[config.mk]
export PLATFORM = asap7
export DESIGN_NAME = button_event_arbiter_flat
export DESIGN_NICKNAME = d
export VERILOG_FILES = /design/src/rtl/button_event_arbiter_if.sv /design/src/rtl/button_event_arbiter.sv /design/src/flat_wrapper.sv
export SDC_FILE = /design/constraint.sdc
export NUM_CORES = 1
export LEC_CHECK = 0
export ABC_CLOCK_PERIOD_IN_PS = 590
export BUFFER_PORTS_ARGS = -buffer_cell BUFx2_ASAP7_75t_R
export CORE_MARGIN = 1.5
export CORE_UTILIZATION = 46
export CORNER = TC
export DETAILED_ROUTE_END_ITERATION = 12
export PLACE_DENSITY = 0.73
export SYNTH_ARGS = -nofsm -noshare
export SYNTH_HDL_FRONTEND = slang
export SYNTH_SLANG_ARGS = --single-unit
[constraint.sdc]
# times in ps, capacitances in fF
create_clock -name clock -period 590 [get_ports clock]
set_clock_uncertainty 15 [all_clocks]
set_input_delay 29.5 -clock clock [delete_from_list [all_inputs] [get_ports clock]]
set_output_delay 29.5 -clock clock [all_outputs]
set_load 0.5 [all_outputs]
[src/rtl/button_event_arbiter_if.sv]
// Event handshake between the button arbiter (master) and its consumer (slave).
// The consumer accepts the offered event when evt_valid and evt_ready are both
// high at a rising clock edge.
interface button_event_arbiter_if #(
   parameter int IDW = 2
);
   logic           evt_valid;
   logic [IDW-1:0] evt_id;
   logic           evt_ready;

   modport master (output evt_valid, output evt_id, input evt_ready);
   modport slave  (input evt_valid, input evt_id, output evt_ready);
endinterface

[src/rtl/button_event_arbiter.sv]
// button_event_arbiter: latches rising edges of N_BTN button levels as pending
// requests and serializes them round-robin onto one valid/ready event channel.
// A press on a button that is already pending sets its sticky overrun bit.
// Optional feature macro: DEBOUNCE_EN (per-button stable-sample debouncer in
// front of the edge detector; absent by default).
module button_event_arbiter #(
   parameter int N_BTN           = 4,
   parameter int IDW             = 2,
   parameter int DEBOUNCE_CYCLES = 16
) (
   input  logic                       clock,
   input  logic                       reset,
   input  logic [N_BTN-1:0]           btn,
   button_event_arbiter_if.master     evt,
   output logic [N_BTN-1:0]           pending,
   output logic [N_BTN-1:0]           overrun,
   input  logic                       overrun_clr
);

   localparam logic [0:0] ST_IDLE  = 1'b0;
   localparam logic [0:0] ST_OFFER = 1'b1;

   logic [0:0]       r_state;
   logic             r_valid;
   logic [IDW-1:0]   r_id;
   logic [IDW-1:0]   r_ptr;
   logic [N_BTN-1:0] r_prev;
   logic [N_BTN-1:0] r_pending;
   logic [N_BTN-1:0] r_overrun;

   logic [N_BTN-1:0] w_lvl;
   logic [N_BTN-1:0] w_rise;
   logic [N_BTN-1:0] w_grant;
   logic [IDW-1:0]   w_pick;

`ifdef DEBOUNCE_EN
   localparam int DBW = $clog2(DEBOUNCE_CYCLES + 1);

   logic [N_BTN-1:0][DBW-1:0] r_db_cnt;
   logic [N_BTN-1:0]          r_deb;

   // Accept a new level only after it has differed from deb for DEBOUNCE_CYCLES samples
   always_ff @(posedge clock) begin
      if (reset) begin
         r_db_cnt <= '0;
         r_deb    <= '0;
      end else begin
         for (int i = 0; i < N_BTN; i++) begin
            if (btn[i] == r_deb[i]) begin
               r_db_cnt[i] <= '0;
            end else if (r_db_cnt[i] == DBW'(DEBOUNCE_CYCLES - 1)) begin
               r_deb[i]    <= btn[i];
               r_db_cnt[i] <= '0;
            end else begin
               r_db_cnt[i] <= r_db_cnt[i] + 1'b1;
            end
         end
      end
   end

   assign w_lvl = r_deb;
`else
   assign w_lvl = btn;
`endif

   assign w_rise = w_lvl & ~r_prev;

   // Round-robin pick: first set request scanning ptr, ptr+1, ... with wrap at N_BTN
   function automatic logic [IDW-1:0] f_rr_pick(input logic [N_BTN-1:0] req,
                                               input logic [IDW-1:0]   ptr);
      logic [IDW-1:0] sel;
      logic           found;
      int             idx;
      sel   = '0;
      found = 1'b0;
      for (int k = 0; k < N_BTN; k++) begin
         idx = (int'(ptr) + k) % N_BTN;
         if (!found && req[idx]) begin
            sel   = IDW'(idx);
            found = 1'b1;
         end
      end
      return sel;
   endfunction

   // Per-button grant decode and round-robin selection from the registered pending set
   always_comb begin
      w_grant = '0;
      for (int i = 0; i < N_BTN; i++) begin
         w_grant[i] = r_valid & evt.evt_ready & (r_id == IDW'(i));
      end
      w_pick = f_rr_pick(r_pending, r_ptr);
   end

   // Edge history, pending set/clear (a press coinciding with its grant is kept) and sticky overrun
   always_ff @(posedge clock) begin
      if (reset) begin
         r_prev    <= '0;
         r_pending <= '0;
         r_overrun <= '0;
      end else begin
         r_prev    <= w_lvl;
         r_pending <= (r_pending & ~w_grant) | w_rise;
         if (overrun_clr) begin
            r_overrun <= '0;
         end else begin
            r_overrun <= r_overrun | (w_rise & r_pending & ~w_grant);
         end
      end
   end

   // Offer FSM: select in IDLE, hold id/valid in OFFER until accepted, then advance ptr past the winner
   always_ff @(posedge clock) begin
      if (reset) begin
         r_state <= ST_IDLE;
         r_valid <= 1'b0;
         r_id    <= '0;
         r_ptr   <= '0;
      end else begin
         case (r_state)
            ST_IDLE: begin
               if (|r_pending) begin
                  r_id    <= w_pick;
                  r_valid <= 1'b1;
                  r_state <= ST_OFFER;
               end else begin
                  r_valid <= 1'b0;
               end
            end
            ST_OFFER: begin
               if (evt.evt_ready) begin
                  r_valid <= 1'b0;
                  r_ptr   <= (r_id == IDW'(N_BTN - 1)) ? '0 : r_id + 1'b1;
                  r_state <= ST_IDLE;
               end
            end
            default: begin
               r_state <= ST_IDLE;
               r_valid <= 1'b0;
            end
         endcase
      end
   end

   assign evt.evt_valid = r_valid;
   assign evt.evt_id    = r_id;
   assign pending       = r_pending;
   assign overrun       = r_overrun;

endmodule

[src/flat_wrapper.sv]
// flat-port wrapper written by rule: the top's interface ports become plain ports
module button_event_arbiter_flat 
#(
   parameter int N_BTN           = 4,
   parameter int IDW             = 2,
   parameter int DEBOUNCE_CYCLES = 16
)
  (clock, reset, btn, pending, overrun, overrun_clr, evt_evt_valid, evt_evt_id, evt_evt_ready);
  button_event_arbiter_if #(.IDW(IDW)) evt_i ();
  input  logic clock;
  input  logic reset;
  input  logic [N_BTN-1:0] btn;
  output logic [N_BTN-1:0] pending;
  output logic [N_BTN-1:0] overrun;
  input  logic overrun_clr;
  output wire logic [$bits(evt_i.evt_valid)-1:0] evt_evt_valid;
  output wire logic [$bits(evt_i.evt_id)-1:0] evt_evt_id;
  input wire logic [$bits(evt_i.evt_ready)-1:0] evt_evt_ready;
  assign evt_evt_valid = evt_i.evt_valid;
  assign evt_evt_id = evt_i.evt_id;
  assign evt_i.evt_ready = evt_evt_ready;
  button_event_arbiter #(.N_BTN(N_BTN), .IDW(IDW), .DEBOUNCE_CYCLES(DEBOUNCE_CYCLES)) u_core (.clock(clock), .reset(reset), .btn(btn), .evt(evt_i), .pending(pending), .overrun(overrun), .overrun_clr(overrun_clr));
endmodule
* Word level (Yosys, flattened, before mapping)
Cells that the tools add are included.
Cells by class: add/sub/neg operators 4, order comparisons 4, equal/unequal tests 4, mux-type cells 24, bitwise logic cells 17, reductions and logical operators 14
Operators by type and width (count):
- 4-bit AND | 4
- 1-bit two-way mux | 13
- 3-bit by 4-bit less-than comparator with 1-bit output, second input constant | 3
- 2-bit two-way mux | 5
- 1-bit binary-select mux with 2-bit select | 4
- 4-bit inverter | 2
- 4-bit bitwise OR | 2
- 2-bit OR reduction | 4
- 1-bit AND | 5
- 2-bit by 1-bit adder with 2-bit output, second input constant | 2
- 2-bit adder, second input constant | 2
- 2-bit == test, second input constant | 2
- 1-bit case mux with 2 select lines | 2
- 2-bit AND reduction | 2
- 4-bit OR reduction | 1
- 1-bit AND, first input constant | 3
- 1-bit logical AND | 3
- 1-bit logical NOT | 3
- 2-bit by 3-bit less-than comparator with 1-bit output, second input constant | 1
- 2-bit by 1-bit == test with 1-bit output, second input constant | 1
- 2-bit logical NOT | 1
- 2-bit != test, second input constant | 1
- 1-bit inverter | 1
Word-level totals: bits in registers 18, bits of input ports 8, output and inout port bits 11

* Logic depth before layout (Yosys ltp)
Gate-level depths: netlist (run 1).
depth in word-level cells 14, gate-level depth with buffers 6

* Worst setup path before layout (run 1)
OpenSTA, ideal clock, no wires.
path kind register to register, from register u_core.r_pending[2] (netlist: u_core.pending[2]), to register u_core.r_id[1] (netlist: u_core.evt.evt_id[1]), setup time 6.8 ps, data arrival time 227.1 ps, required time 568.2 ps, path slack 341.1 ps, stages on the path, launching flop included 7, cells stage by stage DFFHQNx1 > BUFx6f > OR2x2 > OA211x2 > AO32x1 > AO222x2 > OA211x2
On the way: word-level cells in the longest chain between the ends 12
RTL lines:
- start, declared | RTL line button_event_arbiter.sv:28 | logic [N_BTN-1:0] r_pending;
- start signal, assigned | RTL line button_event_arbiter.sv:103 | r_pending <= (r_pending & ~w_grant) | w_rise;
- 1-bit binary-select mux with 2-bit select | RTL line button_event_arbiter.sv:78 | if (!found && req[idx]) begin
- 1-bit two-way mux (not written as such) | RTL line button_event_arbiter.sv:78
- 1-bit two-way mux | RTL line button_event_arbiter.sv:78
- 1-bit logical NOT | RTL line button_event_arbiter.sv:78
- 1-bit logical AND | RTL line button_event_arbiter.sv:78
- 1-bit two-way mux | RTL line button_event_arbiter.sv:78
- 1-bit logical NOT | RTL line button_event_arbiter.sv:78
- 1-bit logical AND | RTL line button_event_arbiter.sv:78
- 1-bit two-way mux | RTL line button_event_arbiter.sv:78
- 1-bit logical NOT | RTL line button_event_arbiter.sv:78
- 1-bit logical AND | RTL line button_event_arbiter.sv:78
- 2-bit two-way mux | RTL line button_event_arbiter.sv:78
- end signal, assigned | RTL line button_event_arbiter.sv:123 | r_id <= w_pick;
- end, declared | RTL line button_event_arbiter.sv:25 | logic [IDW-1:0] r_id;
Several ways; a longest one is shown, not always the timed one. The select of a mux whose other input is x is not followed. A chain may end at the register's enable or synchronous reset.

* Worst setup path after layout (run 1)
Ends and elaborated chain as after synthesis.

==> run_results.csv, run 1 <==
group,metric,value,unit
synthesis,synth_comb_area_leader,"compound AO/OA/AOI/OAI gates",
clocking,cts.path.max_buffers,2,
critical_path,startpoint_type,"register",
routing,drt_iter0_drc,12,
timing,period_share,44.7,%
cells_and_area,final_cell_mix,"BUFx2, DFFHQNx1, INVx1, NAND2x1, NOR2x1",
power_and_ir_drop,leakage,11.8,nW
power_and_ir_drop,p_sw,0.0220,mW
global_route,grt_pass1_wl,348,um
power_and_ir_drop,clockPowerShare,25.2,%
die,chipWidth,8.09,um
synthesis,seq_area_frac_synth,44.0,%
synthesis,ys_types,21,
routing,drc_errors,0,
timing,final.min_clock_period,264,ps
cells_and_area,diodes,0,
synthesis,synth-simple-area-share,23.2,%
cells_and_area,syn2layout_area_growth,24.4,%
routing,wl_m3,95,um
timing,rsz0062_at_grt,"false",
global_route,grt_overflow_total,0,
timing,finalHoldViolations,0,
cells_and_area,final_cells,156,
cells_and_area,multiInputGateArea,5.73,um2
timing,finalSetupViolCount,0,
job,cap_viol_max_count,0,
timing,relSlewSlack,81.2,%
clocking,cts_tree,"done",
synthesis,ys_seq_elements,18,
power_and_ir_drop,power.share.sequential,53.1,%
critical_path,cp-end-kind,"register",
synthesis,netlist_area,11.9,um2
routing,routed_wl,212,um
routing,vias,864,
cells_and_area,layout-drive-gt1-share,43.3,%
cells_and_area,num-fill-cells,132,
cells_and_area,final_nets,129,
timing,tightest_slew,60.2,ps
critical_path,cp.arrival,294,ps
cells_and_area,seqCellArea,5.25,um2
clocking,cts_resized,0,
die,fp-row-count,18,
clocking,htreeDepth,1,
synthesis,synth_fp_nets,102,
global_route,grt_max_degree,11,
hold_path,hp-class,"in -> reg",
synthesis,synthAdderAreaFrac,0,%
critical_path,worstPathRequired,620,ps
die,dieArea,65.5,um2
routing,drtAntennaViolNets,0,
die,design.core.area,24.7,um2
routing,dr_wl_m4,19,um
power_and_ir_drop,ir_drop,0.00212,V
clocking,clock_latency,46,ps
global_route,grt_pass1_vias,854,
placement,dp.cells,146,
routing,first_pass_iters,2,
synthesis,ys_warn_count,1,
placement,dp.final_hpwl,167,um
timing,setup_tns,0,ps
routing,m2_length,85,um
power_and_ir_drop,p_int,0.0569,mW
routing,viasPerCell,5.54,
synthesis,synth-xor-area-share,1.34,%
timing,fmax,3.79,GHz
synthesis,synth.avg_cell_area,0.127,um2
synthesis,synth_compound_area_share,23.4,%
synthesis,syn_inst,94,
outcome,status,"finished, final reports clean",
critical_path,critical_path.max_fanout,8,
placement,gp_congestion,0.486,
critical_path,criticalPathCategory,"reg -> reg",
die,initial_core_util,48.4,%
power_and_ir_drop,combPwrFrac,21.7,%
clocking,clock_sinks,18,
placement,io_buffers,18,
power_and_ir_drop,power_density,5310,nW/um2
die,die_h,8.09,um
die,io_pins,19,
timing,drv_slew,0,
routing,avgRoutedWirePerCell,1.36,um
power_and_ir_drop,swShare,27.9,%
clocking,clk_pin_slew,33,ps
clocking,cts-buffers-inserted,3,
global_route,grt_usage,4.09,%
clocking,cts-root-buf,"BUFx2",
cells_and_area,final_common_cell,"BUFx2",
## flip-flops by register name, summed over array words and instances, names as in the netlist
name	flops
u_core.pending	4
u_core.overrun	4
u_core.evt.evt_id	2
u_core.r_prev	4
u_core.evt.evt_valid	1
u_core.r_ptr	2
u_core.r_state	1
## power groups by stage
stage | logic, mW | registers, mW | clock network [mW]
floorplan | 0.0134 | 0.0428 | 0
detailed placement | 0.0165 | 0.0434 | 0
global route | 0.0180 | 0.0422 | 0.0207
global placement | 0.0165 | 0.0434 | 0
finish | 0.0171 | 0.0419 | 0.0198
CTS | 0.0172 | 0.0419 | 0.0200
## worst max-delay path: stages (launching register included)
cell	delay, ps
DFFHQNx1	78
OR2x2	34
OA211x2	36
AO32x1	30
AO222x2	39
OA211x2	31
## what timing repair did
item,4_1_cts,5_1_grt
hold endpoints to repair,13,0
setup buffers,0,0
hold buffers,6,0
## final timing paths
path	start	to	slack [ps]	cells after the start
setup reg to reg	u_core.pending[2]	u_core.evt.evt_id[1]	326	5
hold / removal	evt_evt_ready	u_core.evt.evt_valid	0.8	3
hold reg to reg	u_core.r_prev[3]	u_core.pending[3]	47	2
setup / recovery	u_core.pending[2]	u_core.evt.evt_id[1]	326	5
## final cells by class
type	count	area share [%]
timing repair buffer	24	11.8
sequential	18	35.3
multi-input combinational	57	38.6
tap	36	7.07
inverter	17	5.00
clock buffer	4	2.26
## per-layer routing
layer	up-vias	share of wire [%]	track usage, %
M1	362	-	-
M2	450	40	7.83
M3	40	45	7.83
M4	12	9.0	2.21
M5	0	5.2	2.25
M6	0	0	0
M7	-	0	0
## logic make-up after synthesis
logic type,count (synthesis)
and+or+nand+nor,31
AOI/OAI and AO/OA,25
buffers and inverters,19
DFF,18
xor gates and xnor gates,1
## synthesized netlist by cell type
cell / n / area [um2]
OR3x1: 2 / 0.175
AND3x1: 1 / 0.0875
AO21x1: 6 / 0.525
OA211x2: 5 / 0.583
XOR2x2: 1 / 0.160
BUFx2: 1 / 0.0729
BUFx6f: 1 / 0.146
AO32x1: 1 / 0.117
AOI21x1: 5 / 0.583
OA21x2: 5 / 0.510
AO22x1: 1 / 0.131
AND4x1: 2 / 0.204
OR2x2: 5 / 0.437
AND2x2: 5 / 0.437
NAND2x1: 8 / 0.700
AO222x2: 1 / 0.175
NOR2x1: 7 / 0.612
INVx1: 17 / 0.744
AND4x2: 1 / 0.117
OA222x2: 1 / 0.175
DFFHQNx1: 18 / 5.25
## through the flow
stage / hold slack, ps / setup WS, ps / power (mW) / util (%) / area (um2)
after global routing: 0.0697 / 320 / 0.0809 / 60.2 / 14.9
final: 0.799 / 326 / 0.0789 / 60.2 / 14.9
after floorplan: 20.5 / 341 / 0.0562 / - / 11.9
after global placement: 39.3 / 332 / 0.0599 / 57.1 / 14.1
after CTS: 0.838 / 325 / 0.0791 / 60.2 / 14.9
after detailed placement: 39.4 / 329 / 0.0600 / 57.1 / 14.1
No activity file was read; power rests on OpenSTA's default activity.
==> run 2, diff against run 1 <==
--- a/config.mk
+++ b/config.mk
@@ -5,13 +5,13 @@
 export SDC_FILE = /design/constraint.sdc
 export NUM_CORES = 1
 export LEC_CHECK = 0
-export ABC_CLOCK_PERIOD_IN_PS = 590
+export ABC_CLOCK_PERIOD_IN_PS = 220
 export BUFFER_PORTS_ARGS = -buffer_cell BUFx2_ASAP7_75t_R
 export CORE_MARGIN = 1.5
 export CORE_UTILIZATION = 46
 export CORNER = TC
 export DETAILED_ROUTE_END_ITERATION = 12
-export PLACE_DENSITY = 0.73
+export PLACE_DENSITY = 0.75
 export SYNTH_ARGS = -nofsm -noshare
 export SYNTH_HDL_FRONTEND = slang
 export SYNTH_SLANG_ARGS = --single-unit
==> constraint.sdc (replaced) <==
# times in ps, capacitances in fF
create_clock -name clock -period 220 [get_ports clock]
set_clock_uncertainty 15 [all_clocks]
set_input_delay 11 -clock clock [delete_from_list [all_inputs] [get_ports clock]]
set_output_delay 11 -clock clock [all_outputs]
set_load 0.5 [all_outputs]
==> run 2 against run 1 <==
Against the previous run:
- cell count rose by 15%
- highest routed layer unchanged
- sequential cell count is the same
- fmax grew 6.5%
- core utilization rose by 8.0 points
- wire length increased by 9.4%
- sequential power rose to 2.6 times the previous value
- first-iteration DRC count grew to 2.8 times the previous value
- die area did not move
- clock power grew to 2.7 times the previous value
- design area grew 13%
- total power increased to 2.8 times the previous value
- the run now ends with setup timing unresolved
- sequential share of layout area down 4.2 points
==> run_results.csv, run 2 (synthesis results as in run 1) <==
group,metric,value,unit
outcome,status,"finished, violations left",
outcome,failed_checks,"setup timing",
clocking,clock_latency,45,ps
placement,gp_congestion,0.494,
cells_and_area,final_common_cell,"BUFx2",
die,fp-row-count,18,
placement,dp.final_hpwl,180,um
critical_path,slowest_delay,68,ps
die,design.core.area,24.7,um2
hold_path,hp-class,"in -> reg",
timing,period_share,113,%
routing,drc_errors,0,
global_route,grt_pass1_vias,923,
power_and_ir_drop,power_density,13300,nW/um2
global_route,grt_pass1_wl,395,um
global_route,grt_max_degree,11,
die,initial_core_util,48.4,%
die,dieArea,65.5,um2
cells_and_area,syn2layout_area_growth,41.0,%
global_route,grt_overflow_total,0,
critical_path,crit_slowest_cell,"DFFHQNx1",
critical_path,critical_path.most_common_cell,"OA211x2",
routing,vias,967,
clocking,clock_sinks,18,
timing,relSlewSlack,84.5,%
cells_and_area,multiInputGateArea,5.82,um2
routing,drtAntennaViolNets,0,
die,io_pins,19,
timing,final.min_clock_period,248,ps
routing,drt_iter0_drc,33,
placement,io_buffers,18,
hold_path,min-delay-start,"btn[3]",
critical_path,critical_path.max_fanout,4,
routing,routed_wl,232,um
timing,drv_slew,0,
cells_and_area,final_cell_mix,"BUFx2, DFFHQNx1, INVx1, BUFx3, NAND2x1",
timing,finalHoldViolations,0,
die,chipWidth,8.09,um
critical_path,cp-startpoint,"u_core.pending[2]",
cells_and_area,num-fill-cells,137,
critical_path,reg2reg_from,"u_core.pending[2]",
clocking,htreeDepth,1,
routing,first_pass_iters,3,
routing,avgRoutedWirePerCell,1.30,um
cells_and_area,diodes,0,
placement,placed_area,14.9,um2
timing,tightest_slew,49.6,ps
critical_path,cp-end-kind,"register",
clocking,cts-root-buf,"BUFx2",
placement,post-place-ws,-24.3,ps
timing,finalSetupViolCount,1,
cells_and_area,final_nets,152,
clocking,cts-buffers-inserted,3,
routing,viasPerCell,5.40,
power_and_ir_drop,leakage,14.4,nW
cells_and_area,seqCellArea,5.25,um2
clocking,cts_tree,"done",
critical_path,cp.arrival,276,ps
clocking,clk_pin_slew,32,ps
critical_path,worstPathRequired,249,ps
clocking,cts.path.max_buffers,2,
critical_path,startpoint_type,"register",
cells_and_area,final_cell_area,16.8,um2
critical_path,path_cells,"OR2x2 > OA211x2 > AO32x1 > AO222x2 > OA211x2",
timing,whs,5.14,ps
timing,fmax,4.04,GHz
cells_and_area,layout-drive-gt1-share,53.1,%
job,cap_viol_max_count,0,
critical_path,criticalPathCategory,"reg -> reg",
timing,rsz0062_at_grt,"true",
timing,fin_ws,-27.5,ps
die,die_h,8.09,um
power_and_ir_drop,ir_drop,0.00556,V
global_route,grt_usage,4.63,%
[run 2: cell count changes in the layout (fill, tap and decap cells not counted)]
cell	before	now
OR2x2	5	4
BUFx2	27	40
OR2x6	0	1
BUFx6f	0	1
INVx1	17	16
INVx2	0	1
BUFx3	0	9
[run 2: routing by layer]
layer  track usage [%]  wire length (um)  part of all wire, %
M7                   0                 0                    0
M2                9.34                87                   38
M5                2.38                11                  4.7
M4                2.28                22                  9.5
M6                   0                 0                    0
M3                8.71               109                   47
[run 2: timing repair]
item                                    4_1_cts  5_1_grt
setup buffers                                 0        1
pin swaps                                     3        0
resized for setup                             0        4
endpoints found under the hold margin        16        2
hold buffers                                 17        2
endpoints found under the setup margin        1        2
[run 2: metrics by stage]
step	instances	total power, mW	util, %	setup TNS (ps)
2_1_floorplan	94	0.151	-	-27.5
3_3_place_gp	155	0.167	60.3	-22.0
3_5_place_dp	155	0.167	60.3	-24.3
4_1_cts	176	0.222	66.7	-28.2
5_1_grt	179	0.232	68.3	-30.7
6_report	179	0.225	68.3	-27.5
[run 2: layout make-up]
class	instances	share of cell area (%)
repair buffers	47	21.6
inverters	17	4.50
multi-input cells	57	34.5
clock buffers	4	1.99
well taps	36	6.23
flip-flops and latches	18	31.2
[run 2: worst max-delay path, delay by kind of cell (launching register included)]
family	cells	cell delay (ps)
AO/OA/AOI/OAI	4	134
flip-flops	1	68
AND/OR/NAND/NOR	1	29
[run 2: final timing paths]
kind / endpoint / slack (ps) / cells after the start
worst max-delay path: u_core.evt.evt_id[1] / -28 / 5
worst min-delay path: u_core.pending[3] / 5 / 5
worst max register to register: u_core.evt.evt_id[1] / -28 / 5
worst min register to register: u_core.pending[0] / 48 / 2
[run 2: power breakdown]
group / internal [mW] / total, mW / switching [mW]
logic: 0.0359 / 0.0616 / 0.0257
clock network: 0.0224 / 0.0530 / 0.0307
registers: 0.104 / 0.110 / 0.00553
